### src/rtl/scan_pkg.sv
// scan_pkg: shared FSM/detector state encodings and the scanned pattern
package scan_pkg;
   typedef enum logic [1:0] {IDLE, SHIFT, DONE} fsm_t;
   typedef enum logic [1:0] {S0, S1, S2, S3} det_t;
   localparam logic [3:0] PATTERN = 4'b1011;
endpackage

### src/rtl/seq_det_mealy.sv
// seq_det_mealy: overlapping Mealy detector for PATTERN, advancing only when en=1
module seq_det_mealy
   import scan_pkg::*;
(
   input  logic clk,
   input  logic reset,
   input  logic clr,
   input  logic en,
   input  logic bit_in,
   output logic z
);
   det_t st, nxt;
   // next detector state and same-cycle match output
   always_comb begin
      nxt = st == S0 ? (bit_in ? S1 : S0) :
            st == S1 ? (bit_in ? S1 : S2) :
            st == S2 ? (bit_in ? S3 : S0) :
                       (bit_in ? S1 : S2);
      z = en && st == S3 && bit_in == PATTERN[0];
   end
   // detector state register; clr restarts history at S0
   always_ff @(posedge clk) begin
      if (!reset || clr) st <= S0;
      else if (en) st <= nxt;
   end
endmodule

### src/rtl/pattern_scan_ctrl.sv
// pattern_scan_ctrl: scans a parallel word MSB-first through seq_det_mealy; SCAN_CARRY_EN keeps detector history across words
module pattern_scan_ctrl
   import scan_pkg::*;
#(
   parameter int DATA_W = 8,
   parameter int CNT_W  = 4,
   parameter int POS_W  = 3
) (
   input  logic              clk,
   input  logic              reset,
   input  logic              start,
   input  logic [DATA_W-1:0] data_in,
   output logic              busy,
   output logic              done,
   output logic              serial_bit,
   output logic              z,
   output logic [CNT_W-1:0]  match_count,
   output logic              found,
   output logic [POS_W-1:0]  first_pos
);
   fsm_t state, nxt;
   logic [DATA_W-1:0] sreg;
   logic [POS_W-1:0] idx;
   logic accept, last, en, clr;
   // next-state and status outputs
   always_comb begin
      accept = state == IDLE && start;
      last = idx == POS_W'(DATA_W - 1);
      nxt = state == IDLE ? (start ? SHIFT : IDLE) :
            state == SHIFT ? (last ? DONE : SHIFT) : IDLE;
      busy = state != IDLE;
      done = state == DONE;
      en = state == SHIFT;
      serial_bit = en && sreg[DATA_W-1];
   end
`ifdef SCAN_CARRY_EN
   assign clr = 1'b0;
`else
   assign clr = accept;
`endif
   seq_det_mealy u_det (
      .clk    (clk),
      .reset  (reset),
      .clr    (clr),
      .en     (en),
      .bit_in (serial_bit),
      .z      (z)
   );
   // FSM state register
   always_ff @(posedge clk) begin
      if (!reset) state <= IDLE;
      else state <= nxt;
   end
   // shift register, bit index and result registers
   always_ff @(posedge clk) begin
      if (!reset) begin
         sreg <= '0;
         idx <= '0;
         match_count <= '0;
         found <= 1'b0;
         first_pos <= '0;
      end else if (accept) begin
         sreg <= data_in;
         idx <= '0;
         match_count <= '0;
         found <= 1'b0;
         first_pos <= '0;
      end else if (en) begin
         sreg <= sreg << 1;
         idx <= idx + POS_W'(1);
         if (z) begin
            if (match_count != '1) match_count <= match_count + CNT_W'(1);
            found <= 1'b1;
            if (!found) first_pos <= idx;
         end
      end
   end
endmodule

### config.mk
export PLATFORM = asap7
export DESIGN_NAME = pattern_scan_ctrl
export DESIGN_NICKNAME = d
export VERILOG_FILES = /design/src/rtl/scan_pkg.sv /design/src/rtl/seq_det_mealy.sv /design/src/rtl/pattern_scan_ctrl.sv
export SDC_FILE = /design/constraint.sdc
export NUM_CORES = 1
export LEC_CHECK = 0
export ABC_CLOCK_PERIOD_IN_PS = 300
export BUFFER_PORTS_ARGS = -buffer_cell BUFx2_ASAP7_75t_R
export CORE_MARGIN = 1.5
export CORE_UTILIZATION = 23
export CORNER = TC
export DETAILED_ROUTE_END_ITERATION = 7
export GPL_TIMING_DRIVEN = 0
export PLACE_DENSITY = 0.43
export SLEW_MARGIN = 10
export SYNTH_ARGS = -nofsm -noshare
export SYNTH_HDL_FRONTEND = slang
export SYNTH_SLANG_ARGS = --single-unit
### constraint.sdc
# times in ps, capacitances in fF
create_clock -name clk -period 300 [get_ports clk]
set_input_delay 15 -clock clk [delete_from_list [all_inputs] [get_ports clk]]
set_output_delay 15 -clock clk [all_outputs]
set_load 2 [all_outputs]
### Word level (Yosys, flattened, before mapping)

Index checks and enable logic that the tools add are counted.

| word-level totals | value |
|---|---|
| input port bits | 11 |
| register bits | 23 |
| output and inout bits | 12 |

| operators by class | value |
|---|---|
| $add $sub $neg | 2 |
| reductions and logical operators | 14 |
| equal/unequal tests | 7 |
| mux-type cells | 12 |
| bitwise gates (word level) | 2 |

Operator list:

| kind | number |
|---|---|
| 2-to-1 mux 2 bit | 8 |
| 2-to-1 mux 8 bit | 2 |
| == test 2 bit, second input constant | 3 |
| AND reduction 3 bit | 2 |
| adder 4 x 1 -> 4 bit, second input constant | 1 |
| == test 2 x 1 -> 1 bit, second input constant | 2 |
| logical AND 1 bit | 4 |
| zero test 2 bit | 2 |
| != test 4 bit, second input constant | 1 |
| nonzero test 2 bit | 2 |
| adder 3 x 1 -> 3 bit, second input constant | 1 |
| == test 3 bit, second input constant | 1 |
| 2-to-1 mux 1 bit | 2 |
| inverter 1 bit | 2 |
| AND reduction 2 bit | 1 |
| OR reduction 2 bit | 1 |
| zero test 1 bit | 1 |
| logical OR 1 bit | 1 |

### Depth between registers and ports, before layout

Gate-level depths: netlist (run 1).

| logic depth | value |
|---|---|
| depth in word-level cells | 6 |
| mapped depth | 5 |
| gate-level depth less buffers | 4 |

### Cells and area by module

Synthesis (run 1) repeated with hierarchy kept, for this count alone.

| second synthesis, totals | value |
|---|---|
| cells, all modules | 126 |
| area, all modules | 15.848 um^2 |

Modules (own cells, without submodules):

| module | area an instance (um^2) | times used | cells an instance | sequential area each (um^2) |
|---|---|---|---|---|
| pattern_scan_ctrl | 14.245 | 1 | 112 | 6.124 |
| seq_det_mealy | 1.604 | 1 | 14 | 0.583 |

### Worst setup path after synthesis (run 1)

Ideal clock, no wire load.

| timing | value |
|---|---|
| path kind | reg2reg |
| start | reg sreg[7] |
| end | reg match_count[0] |
| arrival | 222.9 ps |
| cell stages (with the launch flop) | 6 |
| clock period less this slack | 229.6 ps |
| buffers on the path | 1 |
| setup time | 6.8 ps |
| required time | 293.2 ps |
| setup slack | 70.4 ps |
| cell sequence | DFFHQNx1 > OR2x2 > OR5x1 > BUFx6f > AO21x1 > OA211x2 |

| on the way | value |
|---|---|
| word-level cells in the longest chain between the ends | 3 |

Ends and longest elaborated chain:

| element | RTL line | RTL |
|---|---|---|
| from (decl) | pattern_scan_ctrl.sv:22 | `logic [DATA_W-1:0] sreg;` |
| from (signal assigned) | pattern_scan_ctrl.sv:63 | `sreg <= data_in;` |
| from (signal assigned) | pattern_scan_ctrl.sv:69 | `sreg <= sreg << 1;` |
| logical AND 1 bit | pattern_scan_ctrl.sv:34 | `serial_bit = en && sreg[DATA_W-1];` |
| logical AND 1 bit | seq_det_mealy.sv:19 | `z = en && st == S3 && bit_in == PATTERN[0];` |
| AND reduction 3 bit (no source line) | n/a |  |
| to (signal assigned) | pattern_scan_ctrl.sv:72 | `if (match_count != '1) match_count <= match_count + CNT_W'(1);` |
| to (decl) | pattern_scan_ctrl.sv:17 | `output logic [CNT_W-1:0] match_count,` |

Every way passes these cells.
A chain may end at the register's enable or synchronous reset.

### Final worst setup path (run 1)

| timing | value |
|---|---|
| start | reg state[0] |
| end | out serial_bit |

| on the way | value |
|---|---|
| word-level cells in the longest chain between the ends | 2 |

Ends and longest elaborated chain:

| element | RTL line | RTL |
|---|---|---|
| from (decl) | pattern_scan_ctrl.sv:21 | `fsm_t state, nxt;` |
| from (signal assigned) | pattern_scan_ctrl.sv:52 | `else state <= nxt;` |
| == test 2 x 1 -> 1 bit | pattern_scan_ctrl.sv:33 | `en = state == SHIFT;` |
| logical AND 1 bit | pattern_scan_ctrl.sv:34 |  |
| to (decl) | pattern_scan_ctrl.sv:15 | `output logic serial_bit,` |

Every way passes these cells.

==> results of run 1 <==
==> registers in the layout (all words and copies together), names as in the netlist <==
signal and cells:
state 2, idx 3, first_pos 3, u_det.st 2
sreg 8, found 1, match_count 4
==> through the flow <==
step,cell area (sq um),hold slack [ps],total power (W)
detailed placement,19.1,44.2,0.000123
CTS,19.9,0.116,0.000163
floorplan,15.8,24.9,0.000118
global route,20.1,5.94,0.000166
finish,20.1,7.97,0.000161
global placement,19.1,44.1,0.000122
==> kinds of logic after synthesis <==
group / Yosys count / share of synthesized area [%]
compound gates: 29 / 19.7
flops: 23 / 42.5
buf+inv: 33 / 11.6
xor+xnor: 2 / 2.03
simple gates: 41 / 24.2
==> worst reg2reg max path, delay by kind of cell (launching register included) <==
family,cells,stage delay (ps)
simple gates,2,87
flops,1,76
compound gates,2,58
buf+inv,1,23
==> routing by layer <==
layer,wire [um],vias to the layer above,GRT usage [%]
M1,-,493,-
M2,129,600,6.12
M3,135,46,5.67
M4,27,8,1.77
M5,6,0,0.465
M6,0,0,0
M7,0,-,0
==> worst max path at each step <==
stage                   from              to  slack, ps  depth (start not counted)
floorplan            sreg[7]  match_count[0]         70                          5
global placement     sreg[7]  match_count[0]         62                          5
detailed placement   sreg[7]  match_count[0]         63                          5
CTS                 state[0]      serial_bit         19                          5
global route        state[0]      serial_bit          8                          5
finish              state[0]      serial_bit         22                          5
==> area by class of cell <==
class	instances	area, sq um
Fill cell	347	46.8
Multi-Input combinational cell	72	7.25
Sequential cell	23	6.71
Timing Repair Buffer	31	2.26
Tap cell	60	1.75
Inverter	24	1.08
Buffer	9	0.744
Clock buffer	4	0.292
==> layout by cell type (no fill, tap or decap), types with 5 or more instances in the layout <==
master,synthesis,final
AND2x2,6,6
DFFHQNx1,23,23
AO32x1,7,7
INVx1,23,23
NAND2x1,7,7
NOR2x1,11,11
BUFx2,7,42
OA21x2,11,11
OA211x2,5,5
==> what timing repair did <==
item | 4_1_cts | 5_1_grt
setup buffers | 0 | 0
setup endpoints to repair | 0 | 0
hold endpoints to repair | 9 | 2
hold buffers | 8 | 2
==> where the power goes <==
group | switching (W) | internal (W) | total [W] | leakage (nW)
combinational | 0.0000113 | 0.0000125 | 0.0000237 | 12.3
clock | 0.0000270 | 0.0000137 | 0.0000406 | 0.273
sequential | 0.00000297 | 0.0000938 | 0.0000968 | 5.09
total | 0.0000412 | 0.000120 | 0.000161 | 17.7
==> reports/results.txt, run 1 <==
row cnt: 30
Worst EP arrival: 263 ps
syn_nets: 139
WS Path Type: register to output pin
worst hold path type: input pin to register
Tot GR Track Use: 2.89%
Synth area leader: DFFHQNx1
Seq/Total Area, Yosys: 42.5%
later-pin clock latency in the skew report: 49 ps
total core area: 66.9 sq um
Synth area leaders: DFFHQNx1 43%, OA21x2 7.1%, INVx1 6.4%, NOR2x1 6.1%, AO32x1 5.2%
WP buf/inv: 3
ys async rst share: 0%
Slowest-stage cell, CP: DFFHQNx1
critical path data required time: 285 ps
final setup TNS: 0 ps
first-pass GRT wire length: 479 um
die width: 11.3 um
R2R Path End: match_count[0]
worst slack at placement: 62.5 ps
Initial Util: 23.6%
post-synth top area share: 42.5%
crit-path max FO: 10
Peak VDD IR: 1790 uV
total wire length: 298 um
most frequent cells after synthesis: 23 x DFFHQNx1, 23 x INVx1, 11 x NOR2x1, 11 x OA21x2
worst r2r src: sreg[7]
Hold Path End: sreg[3]
Detailed Place HPWL: 235 um
R2R depth: 5
most common cell type on the critical path: BUFx2
Area Growth Syn to Fin: 27.3%
Bufs on Longest Clock Path: 2
Starting DRT DRC Count: 19
# clock sinks: 23
status: finished clean
syn_area_per_cell: 0.123 sq um
Yosys cell types: 25
fraction of layout instances using a drive strength above 1: 44.2%
CP cell instances: INVx1 > BUFx2 > NAND2x1 > NOR2x1 > BUFx2
Leakage: 17.7 nW
Worst Setup Slack, final: 21.8 ps
post-synthesis cell area: 15.8 sq um
placed instance count: 209
PwrDens: 8030 nW/um^2
vias: 1147
cell count after synthesis: 128
synth warn: 1
die area: 127 sq um
Routability Congestion: 0.483
Clk pin slew, worst setup/hold paths: 40 ps
H-tree levels: 1
I/O pin count: 23
final setup vio count: 0
minimum clock period: 278 ps
largest net degree at the start of global routing: 13
RSZ-0062 raised after global routing: false
CP Launch Type: register
CTS Buf Count: 3
Setup crit end kind: output pin
Post-synth top flop: DFFHQNx1
FF+latch count, synth: 23
final core utilization: 30.0%
Avg Vias per Cell: 5.14
Die Height: 11.3 um
hold path startpoint: reset
gr ovfl total: 0
ANT nets after route: 0
Top Family by Delay on Critical Path: buffers and inverters
Avg WL per Cell: 1.34 um
Post-CTS Resized: 0
Fmax: 3590 MHz
First-pass DRT Iterations: 3
DRC: 0
Final Slew Violations: 0
clock skew: 4.73 ps
fin cells: 223
Slew @ Worst Pin: 58.9 ps
Final Hold Viols: 0
ANT cells: 0
Hold Crit Depth: 3
PortBufs: 21
reg2reg setup slack: 56 ps
max cap viols: 0
CTS tree: built
CP peak stage delay: 81 ps
Slew HR: 81.6%
Final #Nets: 175
vias in the first global route: 1149
Final period util: 92.7%
clk root buf: BUFx2
Power figures use the tool's default switching activity.
==> inputs of run 2 (changes only) <==
Settings changed: BUFFER_PORTS_ARGS -buffer_cell BUFx2_ASAP7_75t_R to not set, DONT_BUFFER_PORTS set to 1, PLACE_DENSITY 0.43 to 0.4.
==> reports/results.txt, run 2 (same netlist as run 1, synthesis figures left out) <==
later-pin clock latency in the skew report: 50 ps (was 49 ps)
Detailed Place HPWL: 236 um (was 235 um)
# hold bufs at CTS: 25 (was 8)
fraction of layout instances using a drive strength above 1: 42.0% (was 44.2%)
CTS Buf Count: 3 (unchanged)
max FFs per register: 8 (unchanged)
total core area: 66.9 sq um (unchanged)
final setup vio count: 0 (unchanged)
Starting DRT DRC Count: 21 (was 19)
Final period util: 86.7% (was 92.7%)
ANT nets after route: 0 (unchanged)
max cap viols: 0 (unchanged)
Avg WL per Cell: 1.46 um (was 1.34 um)
Slew @ Worst Pin: 59.5 ps (was 58.9 ps)
die area: 127 sq um (unchanged)
PortBufs: 0 (was 21)
Setup crit end kind: output pin (unchanged)
Top Family by Delay on Critical Path: flip-flops (was buffers and inverters)
clk root buf: BUFx2 (unchanged)
fill count: 348 (was 347)
Peak VDD IR: 2940 uV (was 1790 uV)
part of the power in registers: 55.1% (was 60.1%)
clock share of power: 30.1% (was 25.2%)
Routability Congestion: 0.481 (was 0.483)
Post-CTS Resized: 0 (unchanged)
total power draw: 0.000176 W (was 0.000161 W)
H-tree levels: 1 (unchanged)
WP buf/inv: 2 (was 3)
status: finished clean (unchanged)
Reg area: 6.71 sq um (unchanged)
die width: 11.3 um (unchanged)
Slew HR: 81.4% (was 81.6%)
commonest non-fill, non-tap cell in the layout: BUFx2 (unchanged)
vias in the first global route: 1183 (was 1149)
Area Growth Syn to Fin: 25.3% (was 27.3%)
WS Path Type: register to output pin (unchanged)
combinational fraction of design power: 14.8% (was 14.7%)
Tot GR Track Use: 3.29% (was 2.89%)
ANT cells: 0 (unchanged)
Area after DPL: 17.5 sq um (was 19.1 sq um)
Final Slew Violations: 0 (unchanged)
I/O pin count: 23 (unchanged)
gr ovfl total: 0 (unchanged)
Clk pin slew, worst setup/hold paths: 39 ps (was 40 ps)
vias: 1169 (was 1147)
minimum clock period: 260 ps (was 278 ps)
Most flops, register: sreg (unchanged)
largest registers: sreg x8, match_count x4 (unchanged)
largest net degree at the start of global routing: 14 (was 13)
PwrDens: 8890 nW/um^2 (was 8030 nW/um^2)
worst hold path type: input pin to register (unchanged)
Bufs on Longest Clock Path: 2 (unchanged)
first-pass GRT wire length: 542 um (was 479 um)
# clock sinks: 23 (unchanged)
Worst EP arrival: 245 ps (was 263 ps)
Switching Fraction: 24.8% (was 25.6%)
area of the multi-input gates: 7.25 sq um (unchanged)
total wire length: 317 um (was 298 um)
First-pass DRT Iterations: 2 (was 3)
Final #Nets: 169 (was 175)
crit-path max FO: 10 (unchanged)
CP peak stage delay: 81 ps (about the same)
clock skew: 4.80 ps (was 4.73 ps)
Initial Util: 23.6% (unchanged)
most frequent cells in the layout: 35 x BUFx2, 23 x INVx1, 23 x DFFHQNx1 (was 42 x BUFx2, 23 x INVx1, 23 x DFFHQNx1)
final setup TNS: 0 ps (unchanged)
Leakage: 17.2 nW (was 17.7 nW)
worst slack at placement: 63.8 ps (was 62.5 ps)
Die Height: 11.3 um (unchanged)
Worst Setup Slack, final: 39.8 ps (was 21.8 ps)
Fmax: 3840 MHz (was 3590 MHz)
Avg Vias per Cell: 5.39 (was 5.14)
CTS tree: built (unchanged)
NetSw: 0.0000436 W (was 0.0000412 W)
row cnt: 30 (unchanged)
RSZ-0062 raised after global routing: false (unchanged)
Slowest-stage cell, CP: DFFHQNx1 (unchanged)
final instance area: 19.8 sq um (was 20.1 sq um)
DRC: 0 (unchanged)
critical path data required time: 285 ps (about the same)
CP cell instances: INVx1 > BUFx2 > NAND2x1 > NOR2x1 (was INVx1 > BUFx2 > NAND2x1 > NOR2x1 > BUFx2)
Final Hold Viols: 0 (unchanged)
CP Launch Type: register (unchanged)
Post-CTS Setup Inserts: 0 (unchanged)
Int Pwr: 0.000132 W (was 0.000120 W)
[run 2: path summary, 6_finish.rpt]
path	cells after the start	endpoint	slack [ps]	startpoint
min reg2reg	2	state[1]	74	idx[1]
min	3	state[0]	12	reset
max	4	serial_bit	40	state[0]
max reg2reg	6	sreg[2]	49	state[0]
[run 2: layer usage]
layer | routed length (um) | global-route usage, % | part of all wire [%]
M3 | 132 | 5.82 | 42
M2 | 143 | 7.47 | 45
M6 | 0 | 0 | 0
M4 | 33 | 2.12 | 10
M7 | 0 | 0 | 0
M5 | 8 | 0.697 | 2.5
[run 2: final cells by class]
cell class                      count  area share, %
Sequential cell                    23           33.9
Timing Repair Buffer               25           9.22
Multi-Input combinational cell     72           36.7
Clock buffer                        4           2.14
Tap cell                           60           8.85
Buffer                              9           3.76
Inverter                           24           5.46
[run 2: power groups by stage]
stage	combinational (W)	clock (W)	sequential (W)
after floorplan	0.0000172	0	0.000101
after global placement	0.0000191	0	0.000101
after detailed placement	0.0000193	0	0.000101
after CTS	0.0000259	0.0000543	0.0000969
after global routing	0.0000275	0.0000565	0.0000971
final	0.0000260	0.0000530	0.0000969
[run 2: tightest hold or removal path, delay by kind of cell]
kind,cells,cell delay (ps)
simple gates,1,25
buf+inv,2,41
[run 2: per-stage QoR]
stage | hold WS (ps) | std cells | util, %
finish | 12.1 | 217 | 29.5
detailed placement | 26.3 | 188 | 26.2
global placement | 26.1 | 188 | 26.2
floorplan | 24.9 | 128 | -
global route | 11.5 | 217 | 29.5
CTS | 11.4 | 217 | 29.5
==> inputs of run 3 (changes only) <==
Settings changed: CTS_BUF_LIST set to BUFx4_ASAP7_75t_R BUFx8_ASAP7_75t_R BUFx16f_ASAP7_75t_R.
==> reports/results.txt, run 3 (same netlist as run 1, synthesis figures left out) <==
crit-path max FO: 10 (unchanged)
Area Growth Syn to Fin: 23.1% (was 25.3%)
Slew @ Worst Pin: 59.6 ps (was 59.5 ps)
area of the multi-input gates: 7.25 sq um (unchanged)
hold path startpoint: reset (unchanged)
fill count: 343 (was 348)
PwrDens: 8720 nW/um^2 (was 8890 nW/um^2)
Tot GR Track Use: 3.22% (was 3.29%)
gr ovfl total: 0 (unchanged)
Leakage: 16.8 nW (was 17.2 nW)
Hold Path End: state[0] (unchanged)
CP Depth: 4 (unchanged)
later-pin clock latency in the skew report: 53 ps (was 50 ps)
Avg Vias per Cell: 5.41 (was 5.39)
row cnt: 30 (unchanged)
Avg WL per Cell: 1.47 um (was 1.46 um)
Slowest-stage cell, CP: DFFHQNx1 (unchanged)
Initial Util: 23.6% (unchanged)
largest registers: sreg x8, match_count x4 (unchanged)
R2R Path End: sreg[5] (was sreg[2])
largest net degree at the start of global routing: 14 (unchanged)
Final #Nets: 165 (was 169)
Final Slew Violations: 0 (unchanged)
CTS tree: built (unchanged)
# clock sinks: 23 (unchanged)
commonest non-fill, non-tap cell in the layout: BUFx2 (unchanged)
critical path data required time: 285 ps (about the same)
total power draw: 0.000169 W (was 0.000176 W)
PortBufs: 0 (unchanged)
clk root buf: BUFx4 (was BUFx2)
Top Family by Delay on Critical Path: flip-flops (unchanged)
fin cells: 213 (was 217)
Routability Congestion: 0.481 (unchanged)
total core area: 66.9 sq um (unchanged)
Detailed Place HPWL: 236 um (unchanged)
CTS Buf Count: 3 (unchanged)
First-pass DRT Iterations: 2 (unchanged)
CP cell instances: INVx1 > BUFx2 > NAND2x1 > NOR2x1 (unchanged)
R2R depth: 6 (unchanged)
reg2reg setup slack: 54 ps (was 49 ps)
I/O pin count: 23 (unchanged)
Post-CTS Setup Inserts: 0 (unchanged)
Final period util: 86.6% (was 86.7%)
RSZ-0062 raised after global routing: false (unchanged)
ANT cells: 0 (unchanged)
WS Path Type: register to output pin (unchanged)
status: finished clean (unchanged)
Die Height: 11.3 um (unchanged)
fraction of layout instances using a drive strength above 1: 40.5% (was 42.0%)
vias: 1153 (was 1169)
H-tree levels: 1 (unchanged)
Peak VDD IR: 2520 uV (was 2940 uV)
total wire length: 314 um (was 317 um)
max cap viols: 0 (unchanged)
Slew HR: 81.4% (about the same)
die width: 11.3 um (unchanged)
worst r2r src: state[0] (unchanged)
vias in the first global route: 1151 (was 1183)
clock skew: 2.98 ps (was 4.80 ps)
die area: 127 sq um (unchanged)
CP Launch Type: register (unchanged)
Most flops, register: sreg (unchanged)
DRC: 0 (unchanged)
Hold Crit Depth: 3 (unchanged)
placed instance count: 188 (unchanged)
CP peak stage delay: 77 ps (was 81 ps)
WP buf/inv: 2 (unchanged)
ANT nets after route: 0 (unchanged)
Final Hold Viols: 0 (unchanged)
final setup vio count: 0 (unchanged)
Reg area: 6.71 sq um (unchanged)
first-pass GRT wire length: 531 um (was 542 um)
most frequent cells in the layout: 28 x BUFx2, 23 x INVx1, 23 x DFFHQNx1 (was 35 x BUFx2, 23 x INVx1, 23 x DFFHQNx1)
minimum clock period: 260 ps (about the same)
Starting DRT DRC Count: 16 (was 21)
worst hold path type: input pin to register (unchanged)
final setup TNS: 0 ps (unchanged)
Fmax: 3850 MHz (was 3840 MHz)
Setup crit end kind: output pin (unchanged)
Post-CTS Resized: 0 (unchanged)
# hold bufs at CTS: 21 (was 25)
Bufs on Longest Clock Path: 2 (unchanged)
max FFs per register: 8 (unchanged)
Worst EP arrival: 245 ps (about the same)
Clk pin slew, worst setup/hold paths: 24 ps (was 39 ps)
[run 3: cell count changes in the layout (fill, tap and decap cells not counted)]
cell and change:
BUFx10 -1, BUFx2 -7, BUFx4 +3, INVx2 +1
[run 3: area by class of cell]
cell class                      count  share of cell area (%)
Multi-Input combinational cell     72                    37.3
Timing Repair Buffer               21                    7.88
Buffer                              9                    3.83
Clock inverter                      1                   0.300
Clock buffer                        3                    1.58
Inverter                           24                    5.56
Tap cell                           60                    9.01
Sequential cell                    23                    34.5
[run 3: layer usage]
metal	wire (um)	track usage, %
M2	141	7.44
M3	129	5.62
M4	34	2.12
M5	8	0.598
M6	0	0
M7	0	0
[run 3: worst max-delay path by stage]
| stage | startpoint | end | slack (ps) |
|---|---|---|---|
| 5_1_grt | state[0] | serial_bit | 26 |
| 4_1_cts | state[0] | serial_bit | 36 |
| 3_5_place_dp | sreg[7] | match_count[0] | 64 |
| 3_3_place_gp | sreg[7] | match_count[0] | 63 |
| 2_1_floorplan | sreg[7] | match_count[0] | 70 |
| 6_report | state[0] | serial_bit | 40 |
[run 3: through the flow]
| step | utilization [%] | area [sq um] | setup WS, ps | hold WS [ps] |
|---|---|---|---|---|
| after floorplan | - | 15.8 | 70.4 | 24.9 |
| after global placement | 26.2 | 17.5 | 63.3 | 26.1 |
| after detailed placement | 26.2 | 17.5 | 63.8 | 26.3 |
| after global routing | 29.0 | 19.4 | 26.4 | 13.7 |
| after CTS | 29.0 | 19.4 | 36.0 | 12.4 |
| final | 29.0 | 19.4 | 40.3 | 12.8 |
[run 3: power by group]
part	switching [W]	internal (W)	total [W]
sequential	0.00000304	0.0000941	0.0000972
clock	0.0000285	0.0000191	0.0000476
combinational	0.0000115	0.0000130	0.0000246
total	0.0000431	0.000126	0.000169
[run 3: worst register-to-register path, delay by kind of cell (launching register included)]
family | cells | stage delay, ps
AO/OA/AOI/OAI | 2 | 50
buffers and inverters | 3 | 70
flip-flops | 1 | 77
AND/OR/NAND/NOR | 1 | 42
